File: config.mk
export PLATFORM = ihp-sg13g2
export DESIGN_NAME = menu_cmd_fifo
export DESIGN_NICKNAME = d
export VERILOG_FILES = /design/src/rtl/menu_pkg.sv /design/src/rtl/cmd_fifo_mem.sv /design/src/rtl/menu_cmd_fifo.sv
export SDC_FILE = /design/constraint.sdc
export NUM_CORES = 1
export LEC_CHECK = 0
export ABC_AREA = 1
export BUFFER_PORTS_ARGS = -buffer_cell sg13g2_buf_1
export CAP_MARGIN = 0
export CORE_ASPECT_RATIO = 1.5
export CORE_MARGIN = 17
export CORE_UTILIZATION = 45
export CTS_BUF_LIST = sg13g2_buf_8
export DETAILED_ROUTE_END_ITERATION = 6
export PLACE_DENSITY_LB_ADDON = 0.3
export SKIP_LAST_GASP = 1
export SLEW_MARGIN = 20
export SYNTH_ARGS = -nofsm -noshare
export SYNTH_HDL_FRONTEND = slang
export SYNTH_HIERARCHICAL = 1
export SYNTH_SLANG_ARGS = --single-unit
File: constraint.sdc
create_clock -name clk -period 1.4 [get_ports clk]
set_clock_uncertainty 0.05 [all_clocks]
set_input_delay 0.21 -clock clk [delete_from_list [all_inputs] [get_ports clk]]
set_output_delay 0.21 -clock clk [all_outputs]
set_load 0.01 [all_outputs]
File: src/rtl/menu_pkg.sv
// Shared constants for the menu command path: the valid command byte range,
// the per-key command bytes used by the menu controller, and the default
// received-byte width.
package menu_pkg;

    localparam int DEFAULT_DBIT = 8;

    // Command bytes accepted by the menu controller ('1'..'7')
    localparam logic [7:0] CMD_MIN = 8'h31;
    localparam logic [7:0] CMD_MAX = 8'h37;

    typedef enum logic [7:0] {
        KEY_1 = 8'h31,
        KEY_2 = 8'h32,
        KEY_3 = 8'h33,
        KEY_4 = 8'h34,
        KEY_5 = 8'h35,
        KEY_6 = 8'h36,
        KEY_7 = 8'h37
    } menu_key_e;

endpackage

File: src/rtl/cmd_fifo_mem.sv
// Storage array for the menu command FIFO: one synchronous write port and
// one asynchronous read port. The array itself is never reset; validity of
// its contents is tracked by the pointer logic in menu_cmd_fifo.
module cmd_fifo_mem
    import menu_pkg::*;
#(
    parameter int DBIT   = DEFAULT_DBIT,
    parameter int ADDR_W = 3
) (
    input  logic              clk,
    input  logic              we,
    input  logic [ADDR_W-1:0] waddr,
    input  logic [DBIT-1:0]   wdata,
    input  logic [ADDR_W-1:0] raddr,
    output logic [DBIT-1:0]   rdata
);

    logic [DBIT-1:0] mem [2**ADDR_W];

    // Write the incoming byte into the addressed slot
    always_ff @(posedge clk) begin
        if (we) begin
            mem[waddr] <= wdata;
        end
    end

    assign rdata = mem[raddr];

endmodule

File: src/rtl/menu_cmd_fifo.sv
// Receive-side command buffer between uart_rx and the menu controller.
// Every byte strobed by rx_done_tick is queued and the oldest one is offered
// to the controller with a first-word-fall-through valid/ready handshake.
// Optional feature: define MENU_CMD_FILTER_EN to keep only command bytes
// '1'..'7' and count the discarded ones in reject_count.
module menu_cmd_fifo
    import menu_pkg::*;
#(
    parameter int DBIT   = DEFAULT_DBIT,
    parameter int ADDR_W = 3
) (
    input  logic              clk,
    input  logic              rst_n,
    input  logic              rx_done_tick,
    input  logic [DBIT-1:0]   rx_data,
    input  logic              flush,
    input  logic              cmd_ready,
    output logic              cmd_valid,
    output logic [DBIT-1:0]   cmd_data,
    output logic [ADDR_W:0]   level,
    output logic              full,
    output logic              empty,
    output logic              overflow,
    output logic [7:0]        reject_count
);

    localparam logic [ADDR_W:0] DEPTH = (ADDR_W+1)'(2**ADDR_W);

    logic [ADDR_W-1:0] wr_ptr;
    logic [ADDR_W-1:0] rd_ptr;
    logic [DBIT-1:0]   mem_rdata;
    logic              byte_ok;
    logic              accept;
    logic              pop;
    logic              wr_en;

    // A flush cycle swallows any arriving byte and any pop request
`ifdef MENU_CMD_FILTER_EN
    assign byte_ok = (rx_data >= DBIT'(CMD_MIN)) && (rx_data <= DBIT'(CMD_MAX));
`else
    assign byte_ok = 1'b1;
`endif
    assign accept = rx_done_tick && byte_ok && !flush;
    assign pop    = !empty && cmd_ready && !flush;
    assign wr_en  = accept && (!full || pop);

    assign empty     = (level == '0);
    assign full      = (level == DEPTH);
    assign cmd_valid = !empty;
    assign cmd_data  = empty ? '0 : mem_rdata;

    cmd_fifo_mem #(
        .DBIT   (DBIT),
        .ADDR_W (ADDR_W)
    ) u_mem (
        .clk   (clk),
        .we    (wr_en),
        .waddr (wr_ptr),
        .wdata (rx_data),
        .raddr (rd_ptr),
        .rdata (mem_rdata)
    );

    // Pointer and occupancy bookkeeping; pointers wrap naturally at 2^ADDR_W
    always_ff @(posedge clk or negedge rst_n) begin
        if (!rst_n) begin
            wr_ptr <= '0;
            rd_ptr <= '0;
            level  <= '0;
        end else if (flush) begin
            wr_ptr <= '0;
            rd_ptr <= '0;
            level  <= '0;
        end else begin
            if (wr_en) begin
                wr_ptr <= wr_ptr + 1'b1;
            end
            if (pop) begin
                rd_ptr <= rd_ptr + 1'b1;
            end
            case ({wr_en, pop})
                2'b10:   level <= level + 1'b1;
                2'b01:   level <= level - 1'b1;
                default: level <= level;
            endcase
        end
    end

    // Sticky drop flag: set only when an accepted byte finds no room
    always_ff @(posedge clk or negedge rst_n) begin
        if (!rst_n) begin
            overflow <= 1'b0;
        end else if (flush) begin
            overflow <= 1'b0;
        end else if (accept && full && !pop) begin
            overflow <= 1'b1;
        end
    end

`ifdef MENU_CMD_FILTER_EN
    // Saturating count of non-command bytes thrown away by the filter
    always_ff @(posedge clk or negedge rst_n) begin
        if (!rst_n) begin
            reject_count <= '0;
        end else if (flush) begin
            reject_count <= '0;
        end else if (rx_done_tick && !byte_ok && (reject_count != 8'hFF)) begin
            reject_count <= reject_count + 1'b1;
        end
    end
`else
    assign reject_count = '0;
`endif

endmodule
==> results of run 1 <==
critical path, cell delays in order (launching register included):
cell and delay (ns):
dfrbpq_2 0.24, buf_8 0.11, buf_4 0.10, nand2b_1 0.09
nand2_1 0.06, nand2_1 0.07, nand2_2 0.04, nand2_2 0.06
nor2b_2 0.09, buf_2 0.09
cell usage after synthesis (2+ instances only):
| cell | count | area, sq um |
|---|---|---|
| nand2_1 | 147 | 1067 |
| dfrbpq_1 | 75 | 3674 |
| inv_1 | 60 | 326.6 |
| o21ai_1 | 58 | 526.2 |
| nor2_1 | 27 | 196.0 |
| nand3_1 | 26 | 235.9 |
| a21oi_1 | 25 | 226.8 |
| nand2b_1 | 19 | 172.4 |
| nor2b_1 | 17 | 154.2 |
| buf_2 | 10 | 90.72 |
| buf_1 | 9 | 65.32 |
| nand2_2 | 9 | 97.98 |
| buf_4 | 6 | 87.09 |
| nor2_2 | 6 | 65.32 |
| buf_8 | 4 | 94.35 |
| inv_4 | 4 | 43.55 |
| a21oi_2 | 3 | 43.55 |
| nor2b_2 | 3 | 38.10 |
| nand2b_2 | 2 | 29.03 |
| nor3_2 | 2 | 32.66 |
report_power, final:
group	switching [W]	internal, W	total, W
Sequential	0.000187	0.00358	0.00376
Clock	0.000589	0.000915	0.00150
Combinational	0.000988	0.000816	0.00180
Total	0.00176	0.00531	0.00707
area by class of cell:
type | count | area, sq um
Tie cell | 72 | 522.5
Clock buffer | 17 | 401.0
Fill cell | 832 | 6098
Multi-Input combinational cell | 350 | 3130
Timing Repair Buffer | 116 | 1375
Clock inverter | 15 | 81.65
Inverter | 65 | 382.8
Sequential cell | 75 | 3685
kinds of logic after synthesis:
kind of cell / share of synthesized area (%)
compound gates: 10.82
flops: 49.91
xor+xnor: 0.3944
buf+inv: 9.712
simple gates: 28.96
other cells: 0.1972
registers in the layout (all words and copies together), names as in the netlist:
register / count
level: 4
rd_ptr: 3
overflow: 1
wr_ptr: 3
u_mem/mem: 64
worst paths after layout:
| path | slack [ns] | cells after the start | from | endpoint |
|---|---|---|---|---|
| min | 0.11 | 3 | rx_data[2] | u_mem/mem[5][2]$_DFFE_PP_ |
| max reg2reg | -0.02 | 13 | level[0]$_DFFE_PN0P_ | u_mem/mem[7][7]$_DFFE_PP_ |
| max in group asynchronous | 0.81 | 2 | rst_n | rd_ptr[0]$_DFFE_PN0P_ |
| min reg2reg | 0.24 | 2 | u_mem/mem[4][4]$_DFFE_PP_ | u_mem/mem[4][4]$_DFFE_PP_ |
| min in group asynchronous | 0.18 | 1 | rst_n | level[0]$_DFFE_PN0P_ |
| max | -0.03 | 9 | rd_ptr[2]$_DFFE_PN0P_ | cmd_data[6] |
repair_timing:
item                                   CTS  global route
gates cloned                             0             0
setup endpoints to repair               19            71
setup buffers                            9            32
endpoints found under the hold margin    0             0
pin swaps                               13            17
gates resized for setup                 50            57
metal layers:
metal / global-route usage (%) / up-vias / share of wire [%]
Metal5: 0 / - / 0.13
Metal4: 0.2122 / 2 / 6.0
Metal3: 9.825 / 122 / 36
Metal2: 22.07 / 1641 / 57
Metal1: - / 1974 / -
through the flow:
stage / power, W / setup WS [ns]
final: 0.007072 / -0.03088
after global routing: 0.007435 / -0.1218
after CTS: 0.006984 / -0.03042
after detailed placement: 0.005335 / -0.04961
after global placement: 0.005278 / -0.02091
after floorplan: 0.004810 / 0.003197
==> results.yml, run 1 <==
clocking:
  clock_latency_ns: 0.22
  cts_buffer_depth: 2
  cts_sinks: 75
  h-tree-depth: 4
  cts_tree: "built"
  clk_pin_slew_ns: 0.03
  holdBufCountCts: 0
  cts_buffers: 17
  clock-root-buffer: "buf_8"
synth:
  synth_area_sq_um: 7361
  ys_types: 29
  synthFlopType: "dfrbpq_1"
  synth_seq_area_share_pct: 49.91
  syn_inst: 521
  synth-warning-count: 4
  synth-seq-cells: 75
  postSynthAreaPerCell_sq_um: 14.13
power_and_ir_drop:
  power.density_nw_per_um2: 738.3
  vdd_drop_max_uv: 16220
  p_leak_nw: 443.8
sta:
  maxSlewHeadroom_pct: 90.35
  setup_viol: 10
  tightest_slew_ns: 0.2421
  timing.final.max_slew_violations: 0
  fin_tns_setup_ns: -0.1863
  rsz0062_at_grt: "yes"
  fin_crit_ns: 1.431
  whs_ns: 0.1148
  finalHoldViolCount: 0
  fin_ws_ns: -0.03088
  period_share_pct: 102.2
  fmax_mhz: 698.9
  drv_fanout: 1
worst_setup_path:
  crit_type: "register to output pin"
  crit_fanout: 8
  crit_path_start_kind: "register"
  crit_required_ns: 1.14
  cp-end-kind: "output pin"
  cp.arrival_ns: 1.17
route:
  viasPerCell: 5.266
  drt_iter0_markers: 246
  metal4_length_microns: 887
  drc: 0
  wl_metal3_microns: 5335
  vias: 3739
  wl_per_cell_microns: 20.66
  wl_metal2_microns: 8426
  first_pass_iters: 4
  postRouteAntennaNets: 0
  drt_wl_total_microns: 14670
global_route:
  grt_pass1_wl_microns: 22390
  grt_max_degree: 17
  overflow: 0
  grt_pass1_vias: 3507
  antenna_found_initial: 0
  grt_usage_pct: 7.617
floorplanning:
  n_tap_cell: 0
  die_x_microns: 138.4
  rows: 40
  core_area_sq_um: 15680
  start_util_pct: 46.96
  die_y_microns: 190.6
  die_area_sq_um: 26390
  io_pins: 37
final_layout:
  drive_gt1_share_pct: 21.41
  nets: 710
  fin_cells: 710
  mostFrequentLayoutCells: "nand2_1 (127), inv_1 (74), dfrbpq_1 (69)"
  antenna_cells: 0
  mostFrequentLayoutCell: "nand2_1"
  synthToLayoutAreaGrowth_pct: 30.12
  final_util_pct: 61.10
  fin_area_sq_um: 9578
placement:
  place_area_sq_um: 8232
  dpl.cell_count: 640
  globalplace.congestion: 0.5079
  place.port_buffers: 28
  hpwl_microns: 11030
run_status:
  status: "complete, but fails checks"
  failed_checks: "fanout limit, setup timing"
worst_hold_path:
  hold_path_class: "primary input to register"
flow_run:
  drv_cap: 0
Power figures use the tool's default switching activity.
==> run 2: changes to the inputs <==
- SETUP_SLACK_MARGIN: not set -> 0.1
==> results.yml, run 2 (synthesized netlist as in run 1, its figures left out) <==
clocking:
  clock-root-buffer: "buf_8"
  cts_tree: "built"
  cts_buffers: 17
  h-tree-depth: 4
  cts_buffer_depth: 2
  clk_pin_slew_ns: 0.03
  clock_latency_ns: 0.23
  cts_sinks: 75
power_and_ir_drop:
  vdd_drop_max_uv: 12030
  p_leak_nw: 441.4
  power.density_nw_per_um2: 745.6
sta:
  maxSlewHeadroom_pct: 89.82
  fin_ws_ns: -0.06457
  rsz0062_at_grt: "yes"
  setup_viol: 36
  fin_crit_ns: 1.465
  period_share_pct: 104.6
  fmax_mhz: 682.8
  finalHoldViolCount: 0
  drv_fanout: 1
  tightest_slew_ns: 0.2553
  timing.final.max_slew_violations: 0
global_route:
  grt_pass1_wl_microns: 22800
  antenna_found_initial: 0
  grt_pass1_vias: 3634
  grt_max_degree: 17
  grt_usage_pct: 7.762
  overflow: 0
floorplanning:
  n_tap_cell: 0
  die_y_microns: 190.6
  io_pins: 37
  rows: 40
  core_area_sq_um: 15680
  die_x_microns: 138.4
  die_area_sq_um: 26390
  start_util_pct: 46.96
route:
  viasPerCell: 5.312
  drt_wl_total_microns: 14650
  drt_iter0_markers: 283
  wl_per_cell_microns: 20.90
  drc: 0
  vias: 3724
  first_pass_iters: 4
  wl_metal3_microns: 5454
  wl_metal2_microns: 8471
  metal4_length_microns: 712
  postRouteAntennaNets: 0
flow_run:
  drv_cap: 0
worst_setup_path:
  cp-end-kind: "register"
  slowest_delay_ns: 0.20
  cp.arrival_ns: 1.50
  crit_path_start_kind: "register"
  crit_top_cell: "nand3_1"
  cp_cell_sequence: "nor2_2, nand3_1, nand3_1, buf_1, nand2_2, nand2_2, nor2_2, nor2b_2, nand3_1, buf_4, buf_2, o21ai_1"
  crit_path_top_delay_cell: "dfrbpq_2"
  crit_required_ns: 1.44
  crit_fanout: 4
  crit_type: "register to register"
final_layout:
  largest_reg_flops: 64
  top_regs: "u_mem/mem: 64 flops, level: 4 flops"
  nets: 711
  mostFrequentLayoutCells: "nand2_1 (121), dfrbpq_1 (69), inv_1 (64), buf_1 (64), tiehi (64)"
  synthToLayoutAreaGrowth_pct: 31.70
  ff_latch_area_sq_um: 3685
  mostFrequentLayoutCell: "nand2_1"
  regMostFlops: "u_mem/mem"
  antenna_cells: 0
  fill_cells: 808
  drive_gt1_share_pct: 24.39
  multi_input_area_sq_um: 3210
  final_util_pct: 61.84
  fin_cells: 701
worst_hold_path:
  hold_path_class: "primary input to register"
placement:
  globalplace.congestion: 0.5005
  hpwl_microns: 10560
  place.port_buffers: 28
  dpl.cell_count: 638
  place_ws_ns: -0.02112
run_status:
  status: "complete, but fails checks"
  failed_checks: "fanout limit, setup timing"
-- run 2: cell types whose count changed in the layout (fill, tap and decap cells not counted), moves of 2 or more --
| cell | before | now |
|---|---|---|
| inv_1 | 74 | 64 |
| nor2_2 | 13 | 25 |
| buf_2 | 21 | 14 |
| a21oi_1 | 18 | 16 |
| buf_1 | 61 | 64 |
| buf_8 | 41 | 43 |
| a21oi_2 | 10 | 12 |
| nor2_1 | 20 | 8 |
| buf_4 | 9 | 11 |
| nand2_2 | 29 | 35 |
| nand2_1 | 127 | 121 |
-- run 2: worst paths after layout --
check / start / to / cells after the start / slack (ns)
hold / removal: rx_data[2] / u_mem/mem[5][2]$_DFFE_PP_ / 3 / 0.11
setup / recovery: level[1]$_DFFE_PN0P_ / u_mem/mem[4][0]$_DFFE_PP_ / 12 / -0.06
hold reg to reg: u_mem/mem[0][6]$_DFFE_PP_ / u_mem/mem[0][6]$_DFFE_PP_ / 2 / 0.24
min in group asynchronous: rst_n / level[2]$_DFFE_PN0P_ / 1 / 0.18
setup reg to reg: level[1]$_DFFE_PN0P_ / u_mem/mem[4][0]$_DFFE_PP_ / 12 / -0.06
max in group asynchronous: rst_n / wr_ptr[1]$_DFFE_PN0P_ / 2 / 0.81
-- run 2: final cells by class --
class	instances	area share (%)
clock buffers	17	4.136
clock inverters	5	0.2807
inverters	65	4.061
multi-input cells	350	33.11
flip-flops and latches	75	38.01
tie cells	72	5.390
repair buffers	117	15.01
-- run 2: per-layer routing --
layer | track usage [%] | share of wire (%)
Metal5 | 0 | 0.082
Metal2 | 21.50 | 58
Metal3 | 10.69 | 37
Metal4 | 0.3006 | 4.9
-- run 2: worst max-delay path, delay by kind of cell (launching register included) --
kind / cells / cell delay, ns
AOI/OAI and AO/OA: 1 / 0.10
buffers and inverters: 3 / 0.30
and+or+nand+nor: 8 / 0.68
DFF: 1 / 0.20
-- run 2: report_power, final --
group / switching (W) / internal [W]
Clock: 0.000564 / 0.000893
Sequential: 0.000223 / 0.00358
Combinational: 0.00101 / 0.000962
-- run 2: through the flow --
stage / power, W / instance area (sq um) / setup TNS [ns] / hold WS, ns
after floorplan: 0.004829 / 7938 / 0 / 0.2127
after global placement: 0.005256 / 8212 / 0 / 0.2271
after detailed placement: 0.005310 / 8212 / -0.07143 / 0.2288
after CTS: 0.007041 / 9183 / 0 / 0.09877
after global routing: 0.007598 / 9694 / -5.769 / 0.09466
final: 0.007228 / 9694 / -0.9732 / 0.1097
-- run 2: what timing repair did --
action,in CTS,in global routing
cloned,0,0
resized for setup,67,77
hold buffers,0,0
pin swaps,24,31
endpoints found under the setup margin,70,78
setup buffers,28,13
==> run 3: changes to the inputs <==
- TNS_END_PERCENT: not set -> 10
==> results.yml, run 3 (synthesized netlist as in run 1, its figures left out) <==
placement:
  place_ws_ns: -0.01523
  globalplace.congestion: 0.5040
  hpwl_microns: 11010
  place.port_buffers: 28
worst_setup_path:
  crit_path_top_delay_cell: "dfrbpq_2"
  worstReg2RegStart: "level[2]$_DFFE_PN0P_"
  crit_cells: 10
  cp_cell_sequence: "buf_16, buf_16, nor2_1, nor2b_1, nand2_1, nand2_1, nand2_2, nand2_2, nor2b_2, buf_2"
  cp.buffers_inverters: 3
  crit_type: "register to output pin"
  slowest_delay_ns: 0.22
  worstRegToRegCells: 10
  r2r_end: "u_mem/mem[4][6]$_DFFE_PP_"
  cp-end-kind: "output pin"
  crit_end: "cmd_data[6]"
  cp.arrival_ns: 1.15
  crit_path_start_kind: "register"
  crit_fanout: 8
  crit_required_ns: 1.14
  rrSetupSlack_ns: -0.006
  cp_top_family: "simple AND/OR/NAND/NOR gates"
  cp-startpoint: "rd_ptr[2]$_DFFE_PN0P_"
sta:
  period_share_pct: 100.4
  fmax_mhz: 711.2
  drv_fanout: 1
  whs_ns: 0.1081
  fin_crit_ns: 1.406
  fin_ws_ns: -0.006142
  rsz0062_at_grt: "yes"
  fin_tns_setup_ns: -0.01770
  setup_viol: 5
  tightest_slew_ns: 0.2723
  maxSlewHeadroom_pct: 89.14
  timing.final.max_slew_violations: 0
  finalHoldViolCount: 0
global_route:
  grt_usage_pct: 7.743
  grt_pass1_wl_microns: 22420
  grt_max_degree: 17
  overflow: 0
  grt_pass1_vias: 3449
  antenna_found_initial: 0
final_layout:
  nets: 695
  largest_reg_flops: 64
  synthToLayoutAreaGrowth_pct: 25.24
  mostFrequentLayoutCells: "nand2_1 (129), dfrbpq_1 (69), inv_1 (64), tiehi (64), buf_1 (62)"
  regMostFlops: "u_mem/mem"
  top_regs: "u_mem/mem: 64 flops, level: 4 flops"
  antenna_cells: 0
  mostFrequentLayoutCell: "nand2_1"
  drive_gt1_share_pct: 18.10
worst_hold_path:
  hold_path_class: "primary input to register"
  hold_depth: 3
floorplanning:
  n_tap_cell: 0
  die_area_sq_um: 26390
  start_util_pct: 46.96
  die_x_microns: 138.4
  die_y_microns: 190.6
  rows: 40
  core_area_sq_um: 15680
  io_pins: 37
route:
  viasPerCell: 5.347
  postRouteAntennaNets: 0
  drc: 0
  drt_wl_total_microns: 14580
  drt_iter0_markers: 256
  wl_per_cell_microns: 21.28
  vias: 3663
  first_pass_iters: 4
power_and_ir_drop:
  power.density_nw_per_um2: 766.3
  internal_power_w: 0.005297
  p_switching_w: 0.001767
  seqPwrFrac_pct: 53.2
  combPwrFrac_pct: 26.0
  p_clk_share_pct: 20.8
  p_leak_nw: 453.2
  swShare_pct: 25.01
  vdd_drop_max_uv: 13280
clocking:
  cts_tree: "built"
  holdBufCountCts: 0
  h-tree-depth: 4
  cts_buffer_depth: 2
  cts_buffers: 17
  clock_latency_ns: 0.23
  clk_pin_slew_ns: 0.03
  cts_sinks: 75
  clock-root-buffer: "buf_8"
flow_run:
  drv_cap: 0
run_status:
  failed_checks: "fanout limit, setup timing"
  status: "complete, but fails checks"
run 3: metal layers:
layer | wire length (microns) | GRT usage [%]
Metal2 | 8314 | 21.89
Metal3 | 5453 | 10.24
Metal4 | 809 | 0.4243
Metal5 | 0 | 0
run 3: metrics by stage:
stage / util [%] / instances / power (W) / area (sq um)
floorplan: - / 591 / 0.004814 / 7880
global placement: 52.26 / 638 / 0.005274 / 8192
detailed placement: 52.26 / 638 / 0.005328 / 8192
CTS: 57.06 / 662 / 0.007023 / 8945
global route: 58.81 / 685 / 0.007415 / 9219
finish: 58.81 / 685 / 0.007064 / 9219
run 3: worst min path at each step:
stage,start,to,slack [ns]
finish,rx_data[2],u_mem/mem[5][2]$_DFFE_PP_,0.11
global route,rx_data[5],u_mem/mem[5][5]$_DFFE_PP_,0.11
CTS,rx_data[2],u_mem/mem[5][2]$_DFFE_PP_,0.10
detailed placement,u_mem/mem[6][3]$_DFFE_PP_,u_mem/mem[6][3]$_DFFE_PP_,0.23
global placement,u_mem/mem[0][5]$_DFFE_PP_,u_mem/mem[0][5]$_DFFE_PP_,0.23
floorplan,flush,overflow$_DFFE_PN0P_,0.21
run 3: tightest hold or removal path: cells and delay by family:
kind                   cells  cell delay, ns
buffers and inverters      1            0.06
AO/OA/AOI/OAI              1            0.04
AND/OR/NAND/NOR            1            0.04
run 3: layout make-up:
class                   instances  area, sq um
fillers                       878         6457
flip-flops and latches         75         3685
multi-input cells             350         3074
repair buffers                101         1127
tie cells                      72        522.5
clock buffers                  17        401.0
inverters                      65        382.8
clock inverters                 5        27.22
run 3: power groups by stage:
stage / clock network (W) / registers (W) / logic, W
final: 0.00147 / 0.00376 / 0.00184
after global routing: 0.00157 / 0.00380 / 0.00205
after CTS: 0.00148 / 0.00377 / 0.00177
after detailed placement: 0 / 0.00378 / 0.00155
after global placement: 0 / 0.00377 / 0.00151
after floorplan: 0 / 0.00374 / 0.00107
run 3: repair_timing:
item / in CTS / in global routing
setup buffers: 2 / 23
gates resized for setup: 59 / 18
pin swaps: 23 / 6
endpoints found under the setup margin: 70 / 77
